### config.mk
export PLATFORM = asap7
export DESIGN_NAME = mem_arbiter
export DESIGN_NICKNAME = d
export VERILOG_FILES = /design/src/rtl/mem_arbiter_pkg.sv /design/src/rtl/sat_counter.sv /design/src/rtl/mem_arbiter.sv
export SDC_FILE = /design/constraint.sdc
export NUM_CORES = 1
export LEC_CHECK = 0
export ABC_AREA = 1
export BUFFER_PORTS_ARGS = -buffer_cell BUFx2_ASAP7_75t_R
export CAP_MARGIN = 20
export CORE_ASPECT_RATIO = 1.75
export CORE_MARGIN = 1
export CORE_UTILIZATION = 50
export CORNER = BC
export CTS_CLUSTER_DIAMETER = 50
export DETAILED_ROUTE_END_ITERATION = 12
export GPL_ROUTABILITY_DRIVEN = 0
export PLACE_DENSITY = 0.82
export SYNTH_ARGS = -nofsm -noshare
export SYNTH_HDL_FRONTEND = slang
export SYNTH_SLANG_ARGS = --single-unit
### constraint.sdc
# times in ps, capacitances in fF
create_clock -name clk_i -period 254 [get_ports clk_i]
set_input_delay 25.4 -clock clk_i [delete_from_list [all_inputs] [get_ports clk_i]]
set_output_delay 25.4 -clock clk_i [all_outputs]
set_load 2 [all_outputs]
### src/rtl/mem_arbiter_pkg.sv
// -----------------------------------------------------------------------------
// mem_arbiter_pkg
// Shared definitions for the instruction/data memory arbiter: FSM state
// encoding, grant identifiers and the tie-break helper used on a grant.
// -----------------------------------------------------------------------------
package mem_arbiter_pkg;

  typedef enum logic [1:0] {
    IDLE   = 2'd0,
    BUSY_D = 2'd1,
    BUSY_I = 2'd2
  } arb_state_e;

  typedef enum logic {
    GRANT_D = 1'b0,
    GRANT_I = 1'b1
  } grant_e;

  // On a tie the port that did not win the previous grant is served, so
  // neither port can starve the other.
  function automatic grant_e pick_grant(input logic   d_req,
                                        input logic   i_req,
                                        input grant_e last);
    if (d_req && i_req) begin
      return (last == GRANT_D) ? GRANT_I : GRANT_D;
    end else if (d_req) begin
      return GRANT_D;
    end else begin
      return GRANT_I;
    end
  endfunction

endpackage

### src/rtl/sat_counter.sv
// -----------------------------------------------------------------------------
// sat_counter
// Free-running up counter that sticks at all-ones instead of wrapping.
// Ports:
//   clk_i  - clock
//   rst_i  - synchronous active-high reset, clears the count
//   inc_i  - increment enable for this cycle
//   cnt_o  - current count
// -----------------------------------------------------------------------------
module sat_counter #(
  parameter int WIDTH = 32
) (
  input  logic             clk_i,
  input  logic             rst_i,
  input  logic             inc_i,
  output logic [WIDTH-1:0] cnt_o
);

  logic [WIDTH-1:0] r_cnt;

  always_ff @(posedge clk_i) begin
    if (rst_i) begin
      r_cnt <= '0;
    end else if (inc_i && (r_cnt != '1)) begin
      r_cnt <= r_cnt + WIDTH'(1);
    end
  end

  assign cnt_o = r_cnt;

endmodule

### src/rtl/mem_arbiter.sv
// -----------------------------------------------------------------------------
// mem_arbiter
// Shares one memory port between the data (MEM stage) port and the
// instruction-fetch port. One transaction at a time; the winner's request
// fields are latched on grant and driven on mem_* while busy.
// Ports:
//   clk_i, rst_i           - clock, synchronous active-high reset
//   d_req_i/d_we_i/d_addr_i/d_wdata_i - data-port request
//   d_ready_o/d_rdata_o    - data completion pulse and read value
//   i_req_i/i_addr_i       - fetch request (read only)
//   i_ready_o/i_rdata_o    - fetch completion pulse and instruction
//   mem_req_o/mem_we_o/mem_addr_o/mem_wdata_o - shared memory request
//   mem_ack_i/mem_rdata_i  - memory completion and read data
//   stall_o                - pipeline stall request
//   err_o                  - sticky ack-timeout flag
//   conflict_cnt_o         - saturating count of stall cycles
// -----------------------------------------------------------------------------
module mem_arbiter
  import mem_arbiter_pkg::*;
#(
  parameter int ACK_TIMEOUT = 255
) (
  input  logic        clk_i,
  input  logic        rst_i,
  input  logic        d_req_i,
  input  logic        d_we_i,
  input  logic [31:0] d_addr_i,
  input  logic [31:0] d_wdata_i,
  output logic        d_ready_o,
  output logic [31:0] d_rdata_o,
  input  logic        i_req_i,
  input  logic [31:0] i_addr_i,
  output logic        i_ready_o,
  output logic [31:0] i_rdata_o,
  output logic        mem_req_o,
  output logic        mem_we_o,
  output logic [31:0] mem_addr_o,
  output logic [31:0] mem_wdata_o,
  input  logic        mem_ack_i,
  input  logic [31:0] mem_rdata_i,
  output logic        stall_o,
  output logic        err_o,
  output logic [31:0] conflict_cnt_o
);

  localparam int CNT_W = $clog2(ACK_TIMEOUT + 1);

  arb_state_e       r_state;
  grant_e           r_last;
  logic [CNT_W-1:0] r_cnt;
  logic             r_err;
  logic [31:0]      r_addr;
  logic             r_we;
  logic [31:0]      r_wdata;

  logic             w_busy;
  logic             w_timeout;
  logic             w_done;
  logic [31:0]      w_rdata;
  grant_e           w_grant;

  assign w_busy    = (r_state != IDLE);
  // The counter holds the number of BUSY cycles already spent without an
  // ack; when it reaches the limit this cycle is the forced completion.
  // A real ack in the same cycle always takes priority over the abort.
  assign w_timeout = w_busy && !mem_ack_i && (r_cnt == CNT_W'(ACK_TIMEOUT));
  assign w_done    = w_busy && (mem_ack_i || w_timeout);
  assign w_rdata   = mem_ack_i ? mem_rdata_i : 32'd0;
  assign w_grant   = pick_grant(d_req_i, i_req_i, r_last);

  always_ff @(posedge clk_i) begin
    if (rst_i) begin
      r_state <= IDLE;
      r_last  <= GRANT_I;
      r_cnt   <= '0;
      r_err   <= 1'b0;
      r_addr  <= '0;
      r_we    <= 1'b0;
      r_wdata <= '0;
    end else begin
      case (r_state)
        IDLE: begin
          if (d_req_i || i_req_i) begin
            r_cnt  <= '0;
            r_last <= w_grant;
            if (w_grant == GRANT_D) begin
              r_state <= BUSY_D;
              r_addr  <= d_addr_i;
              r_we    <= d_we_i;
              r_wdata <= d_wdata_i;
            end else begin
              r_state <= BUSY_I;
              r_addr  <= i_addr_i;
              r_we    <= 1'b0;
              r_wdata <= '0;
            end
          end
        end
        BUSY_D, BUSY_I: begin
          if (w_done) begin
            r_state <= IDLE;
            if (w_timeout) begin
              r_err <= 1'b1;
            end
          end else begin
            r_cnt <= r_cnt + CNT_W'(1);
          end
        end
        default: r_state <= IDLE;
      endcase
    end
  end

  assign mem_req_o   = w_busy;
  assign mem_we_o    = w_busy && r_we;
  assign mem_addr_o  = r_addr;
  assign mem_wdata_o = r_wdata;

  assign d_ready_o = w_done && (r_state == BUSY_D);
  assign i_ready_o = w_done && (r_state == BUSY_I);
  assign d_rdata_o = d_ready_o ? w_rdata : 32'd0;
  assign i_rdata_o = i_ready_o ? w_rdata : 32'd0;

  assign stall_o = (d_req_i && !d_ready_o) || (i_req_i && !i_ready_o);
  assign err_o   = r_err;

  sat_counter #(
    .WIDTH(32)
  ) u_conflict_cnt (
    .clk_i (clk_i),
    .rst_i (rst_i),
    .inc_i (stall_o),
    .cnt_o (conflict_cnt_o)
  );

endmodule

* Word-level counts from Yosys, hierarchy flattened
Index checks and enable logic that the tools add are counted.
** Word-level totals
- Bits in registers :: 109
- Input port bits :: 134
- Output and inout port bits :: 166
** Cells by class
- Add/subtract/negate cells :: 2
- Equality and inequality tests :: 7
- Multiplexer cells :: 16
- Reduce and logical (&&, ||, !) cells :: 24
** Operators by type and width (number)
- 32-bit two-way mux :: 5
- 32-bit by 1-bit adder with 32-bit output (second input constant) :: 1
- 32-bit inequality test (second input constant) :: 1
- 8-bit two-way mux :: 2
- 8-bit one-hot mux with 2 select lines :: 1
- 1-bit logical AND :: 10
- 8-bit by 1-bit adder with 8-bit output (second input constant) :: 1
- 8-bit == test (second input constant) :: 1
- 2-bit two-way mux :: 3
- 2-bit inequality test (second input constant) :: 3
- 3-bit AND reduction :: 2
- 1-bit two-way mux :: 4
- 2-bit one-hot mux with 2 select lines :: 1
- 2-bit AND reduction :: 2
- 2-bit nonzero test :: 2
- 1-bit zero test :: 3
- 1-bit logical OR :: 3
- 2-bit by 1-bit == test with 1-bit output (second input constant) :: 1
- 2-bit == test (second input constant) :: 1
- 2-bit zero test :: 1
- 2-bit OR reduction :: 1

* Depth between registers and ports, before layout
- Depth in word-level cells :: 10
- Gate-level depth with buffers :: 9

* Cells and area by module
Synthesis repeated with hierarchy kept, for this count alone.
** Unflattened totals
- Cell total of the unflattened synthesis :: 831
- Area, all modules :: 97.351 µm²
** By module, submodules not included
- mem_arbiter :: instances 1, cells an instance 517, area each 61.965 µm²
- sat_counter :: instances 1, cells an instance 314, area each 35.386 µm²

* Worst setup path before layout
OpenSTA, ideal clock, no wires.
- Kind :: register to register
- Start :: register r_cnt[0]
- End :: register r_cnt[2]
- Data arrival time :: 196.6 ps
- Required time :: 238.7 ps
- Slack :: 42.1 ps
- Cell stages (with the launch flop) :: 10
- Buffers on the path :: 0
- Clock period less this slack :: 211.9 ps
- Cell sequence :: DFFHQNx1 > NOR2x2 > NAND3x2 > INVx2 > AOI21x1 > NAND2x2 > NAND2x2 > NAND2x1 > NAND2x1 > AND3x1
** On the way
- Word-level cells in the longest chain between the ends :: 6
- Elaborated cells on any way between the ends :: 9
- Classes of those cells :: add/sub: 1; eq/ne: 2; mux: 2; reduce/logical: 4
** Ends and longest elaborated chain
- start, declared :: line mem_arbiter.sv:50 : logic [CNT_W-1:0] r_cnt;
- start signal, assigned :: line mem_arbiter.sv:106 : r_cnt <= r_cnt + CNT_W'(1);
- parallel branches: the longest is 6 deep, another holds 8-bit by 1-bit adder with 8-bit output
Several ways; the timed one is not identified. The select of a mux whose other input is x is not followed.
A chain may end at the register's enable or synchronous reset.

* Worst setup path after layout
- Start :: register r_cnt[0]
- End :: output stall_o
** On the way
- Word-level cells in the longest chain between the ends :: 8
- Elaborated cells on any way between the ends :: 11
- Classes of those cells :: eq/ne: 1; reduce/logical: 10
** Ends and longest elaborated chain
- 8-bit == test * :: line mem_arbiter.sv:66 : assign w_timeout = w_busy && !mem_ack_i && (r_cnt == CNT_W'(ACK_TIMEOUT));
- 1-bit logical AND * :: line mem_arbiter.sv:66
- 1-bit logical OR * :: line mem_arbiter.sv:67 : assign w_done = w_busy && (mem_ack_i || w_timeout);
- 1-bit logical AND * :: line mem_arbiter.sv:67
- 1-bit logical AND (on tied branches) :: line mem_arbiter.sv:119, mem_arbiter.sv:120
- 1-bit zero test :: line mem_arbiter.sv:124 : assign stall_o = (d_req_i && !d_ready_o) || (i_req_i && !i_ready_o);
- 1-bit logical AND :: line mem_arbiter.sv:124
- 1-bit logical OR * :: line mem_arbiter.sv:124
- end, declared :: line mem_arbiter.sv:41 : output logic stall_o,
Mark *: on every way between the ends. The rest lies on a longest branch, timed or not.

==> results.json <==
{
  "yosysTopAreaCell": "DFFHQNx1",
  "switching_share_pct": 32.46,
  "timing.final.max_slew_violations": 0,
  "clockBufferDepth": 2,
  "wire_per_inst_um": 1.952,
  "dr.pass1.iters": 5,
  "grtUsageTotal_pct": 11.92,
  "min_path_type": "in2reg",
  "dieArea_um2": 243.0,
  "status": "finished, final reports clean",
  "critPathSlowestCell": "DFFHQNx2",
  "synth_top_area_share_pct": 34.78,
  "post-route-util_pct": 69.77,
  "setup.worst_path.class": "reg2out",
  "cap_violations": 0,
  "syn_area_per_cell_um2": 0.1233,
  "syn-num-nets": 875,
  "yosysSeqAreaShare_pct": 34.78,
  "antenna_cells": 0,
  "cts_root_buffer": "BUFx4",
  "tns_ps": 0,
  "critPathMaxFanout": 4,
  "start_util_pct": 51.29,
  "die_h_um": 19.88,
  "cp_data_required_time_ps": 229,
  "nNetsFinal": 1258,
  "cpPeakStageDelay_ps": 52,
  "p_sw_mw": 0.5112,
  "synthesis.area_um2": 91.39,
  "via_per_inst": 6.499,
  "top_usage_layer": "M3",
  "fmax_mhz": 4065,
  "ir_worst_vdd_v": 0.004827,
  "dieWidth_um": 12.22,
  "grtUsagem4_pct": 5.412,
  "htree_levels": 3,
  "coreArea_um2": 178.2,
  "skew_ps": 5.609,
  "period_minus_slack_ps": 246.0,
  "cp_data_arrival_time_ps": 221,
  "crit_path_end_kind": "output port",
  "finalWorstSetupSlack_ps": 8.015,
  "power_density_mw_per_mm2": 12670,
  "cts_tree": "built",
  "finalWirelength_um": 2457,
  "vias": 8182,
  "ys_warn_count": 1,
  "clock_latency_ps": 53,
  "seqPwrFrac_pct": 46.3,
  "cts_inserted_buffers": 9,
  "grt_pass1_vias": 7989,
  "drive_above_1_share_pct": 48.54,
  "rows": 65,
  "period_share_pct": 96.84,
  "fillerInstances": 872,
  "io_pins": 300,
  "syn_inst": 741,
  "gr-total-overflow": 0,
  "drt_iter0_drc": 160,
  "areaGrowthSynthToFinish_pct": 36.02,
  "hold_viol_final": 0,
  "internal_power_mw": 1.064,
  "clkTransAtPathRegs_ps": 27,
  "p_leak_nw": 75.90,
  "io_buffers": 299,
  "synth_area_leaders": "DFFHQNx1, AND3x1, NOR2x1, INVx1, AOI21x1",
  "slew-limit-headroom_pct": 62.93,
  "pwr-share-clk_pct": 25.6,
  "grt_max_degree": 69,
  "clock_sinks": 109,
  "grtUsagem2_pct": 21.74,
  "cp-start-kind": "flip-flop",
  "post-place-ws_ps": 16.69,
  "ys_types": 32,
  "postRouteAntennaNets": 0,
  "m3_usage_pct": 25.64,
  "power_frac_comb_pct": 28.1,
  "ys_ff_latch": 109,
  "grt_pass1_wl_um": 3786,
  "hpwl_um": 1822,
  "worstMarginPinSlew_ps": 118.6,
  "setup_viol": 0,
  "drc_errors": 0,
  "crit_chain": "NOR2x2, NAND3x2, INVx2, AOI21x1, BUFx3, OAI21x1, NAND2x1, BUFx2"
}
==> what timing repair did <==
action / 4_1_cts / 5_1_grt
hold buffers: 88 / 6
pin swaps: 1 / 3
setup endpoints to repair: 3 / 65
hold endpoints to repair: 65 / 6
resized for setup: 2 / 5
setup buffers: 2 / 9
==> through the flow <==
| stage | instance area (um^2) | power [mW] | std cells | hold WS (ps) |
|---|---|---|---|---|
| floorplan | 91.39 | 1.028 | 741 | 30.60 |
| global placement | 113.9 | 1.152 | 1138 | 42.04 |
| detailed placement | 113.9 | 1.155 | 1138 | 42.35 |
| CTS | 122.9 | 1.570 | 1244 | 0.1220 |
| global route | 124.3 | 1.614 | 1259 | 0.07262 |
| finish | 124.3 | 1.575 | 1259 | 1.263 |
==> Yosys cell counts <==
cell / n
OAI21x1: 35
NAND2x1: 52
XOR2x1: 1
AO32x1: 37
DFFHQNx1: 109
AND4x1: 1
OA21x2: 7
OR4x1: 1
NAND3x2: 3
INVx2: 7
OR2x2: 10
AO22x1: 26
NOR2x1: 61
AO21x1: 23
AND3x1: 73
BUFx12f: 5
NOR3x2: 1
BUFx2: 40
XOR2x2: 22
NOR2x2: 5
AO221x1: 8
NAND2x2: 4
BUFx6f: 3
BUFx3: 1
INVx8: 1
NAND3x1: 6
INVx1: 110
AND2x2: 43
AOI21x1: 40
NOR3x1: 3
OA211x2: 2
AND2x4: 1
==> sequential cells by signal, indices dropped and copies added, names as in the netlist <==
name / flops
mem_addr_o: 32
mem_wdata_o: 32
u_conflict_cnt.cnt_o: 32
r_cnt: 8
r_state: 2
err_o: 1
r_last: 1
r_we: 1
==> routing by layer <==
| layer | wire (um) | up-vias |
|---|---|---|
| M7 | 0 | - |
| M6 | 0 | 0 |
| M5 | 201 | 0 |
| M4 | 287 | 225 |
| M3 | 1254 | 638 |
| M2 | 714 | 4113 |
| M1 | - | 3206 |
==> path summary, 6_finish.rpt <==
check	to	cells past startpoint	slack (ps)	start
worst max-delay path	stall_o	8	8	r_cnt[0]
worst min-delay path	mem_addr_o[4]	3	1	d_addr_i[4]
worst max register to register	u_conflict_cnt.cnt_o[24]	9	16	u_conflict_cnt.cnt_o[5]
worst min register to register	mem_addr_o[2]	2	44	mem_addr_o[2]
==> layout by cell type, fill, tap and decap left out, types with 2 or more instances in the layout <==
cell / synthesis / final
AND2x2: 43 / 43
AND3x1: 73 / 73
AO21x1: 23 / 23
AO221x1: 8 / 8
AO22x1: 26 / 26
AO32x1: 37 / 37
AOI21x1: 40 / 40
BUFx2: 40 / 393
BUFx3: 1 / 22
BUFx4: 0 / 9
BUFx4f: 0 / 2
BUFx6f: 3 / 4
DFFHQNx1: 109 / 105
DFFHQNx2: 0 / 4
INVx1: 110 / 110
INVx2: 7 / 7
INVx5: 0 / 2
INVx8: 1 / 3
NAND2x1: 52 / 52
NAND2x2: 4 / 4
NAND3x1: 6 / 6
NAND3x2: 3 / 3
NOR2x1: 61 / 60
NOR2x2: 5 / 6
NOR3x1: 3 / 3
OA211x2: 2 / 2
OA21x2: 7 / 7
OAI21x1: 35 / 35
OR2x2: 10 / 10
XOR2x2: 22 / 22
==> cells by family (layout without fill, tap and decap cells) <==
kind of cell           after synthesis  after routing  share of synthesized area (%)
AND/OR/NAND/NOR                    264            264                          27.55
AO/OA/AOI/OAI                      178            178                          22.54
buffers and inverters              167            555                          11.07
flip-flops                         109            109                          34.78
XOR/XNOR                            23             23                          4.052
==> power groups by stage <==
stage               logic [mW]  registers, mW  clock network (mW)
floorplan                0.276          0.752                   0
global placement         0.399          0.753                   0
detailed placement       0.401          0.754                   0
CTS                      0.435          0.729               0.407
global route             0.461          0.731               0.421
finish                   0.443          0.729               0.403
==> critical path, delay by kind of cell (launching register included) <==
family | cells | cell delay, ps
compound gates | 2 | 21
simple gates | 3 | 49
flops | 1 | 52
buf+inv | 3 | 46
==> cell type report <==
cell class / count / area, um^2 / share of cell area [%]
clock inverters: 6 / 1.225 / 0.9852
flip-flops and latches: 109 / 31.84 / 25.62
repair buffers: 421 / 31.39 / 25.25
inverters: 118 / 5.365 / 4.316
clock buffers: 10 / 1.152 / 0.9266
multi-input cells: 465 / 49.54 / 39.85
well taps: 130 / 3.791 / 3.049
(Power assumes the default switching activity.)
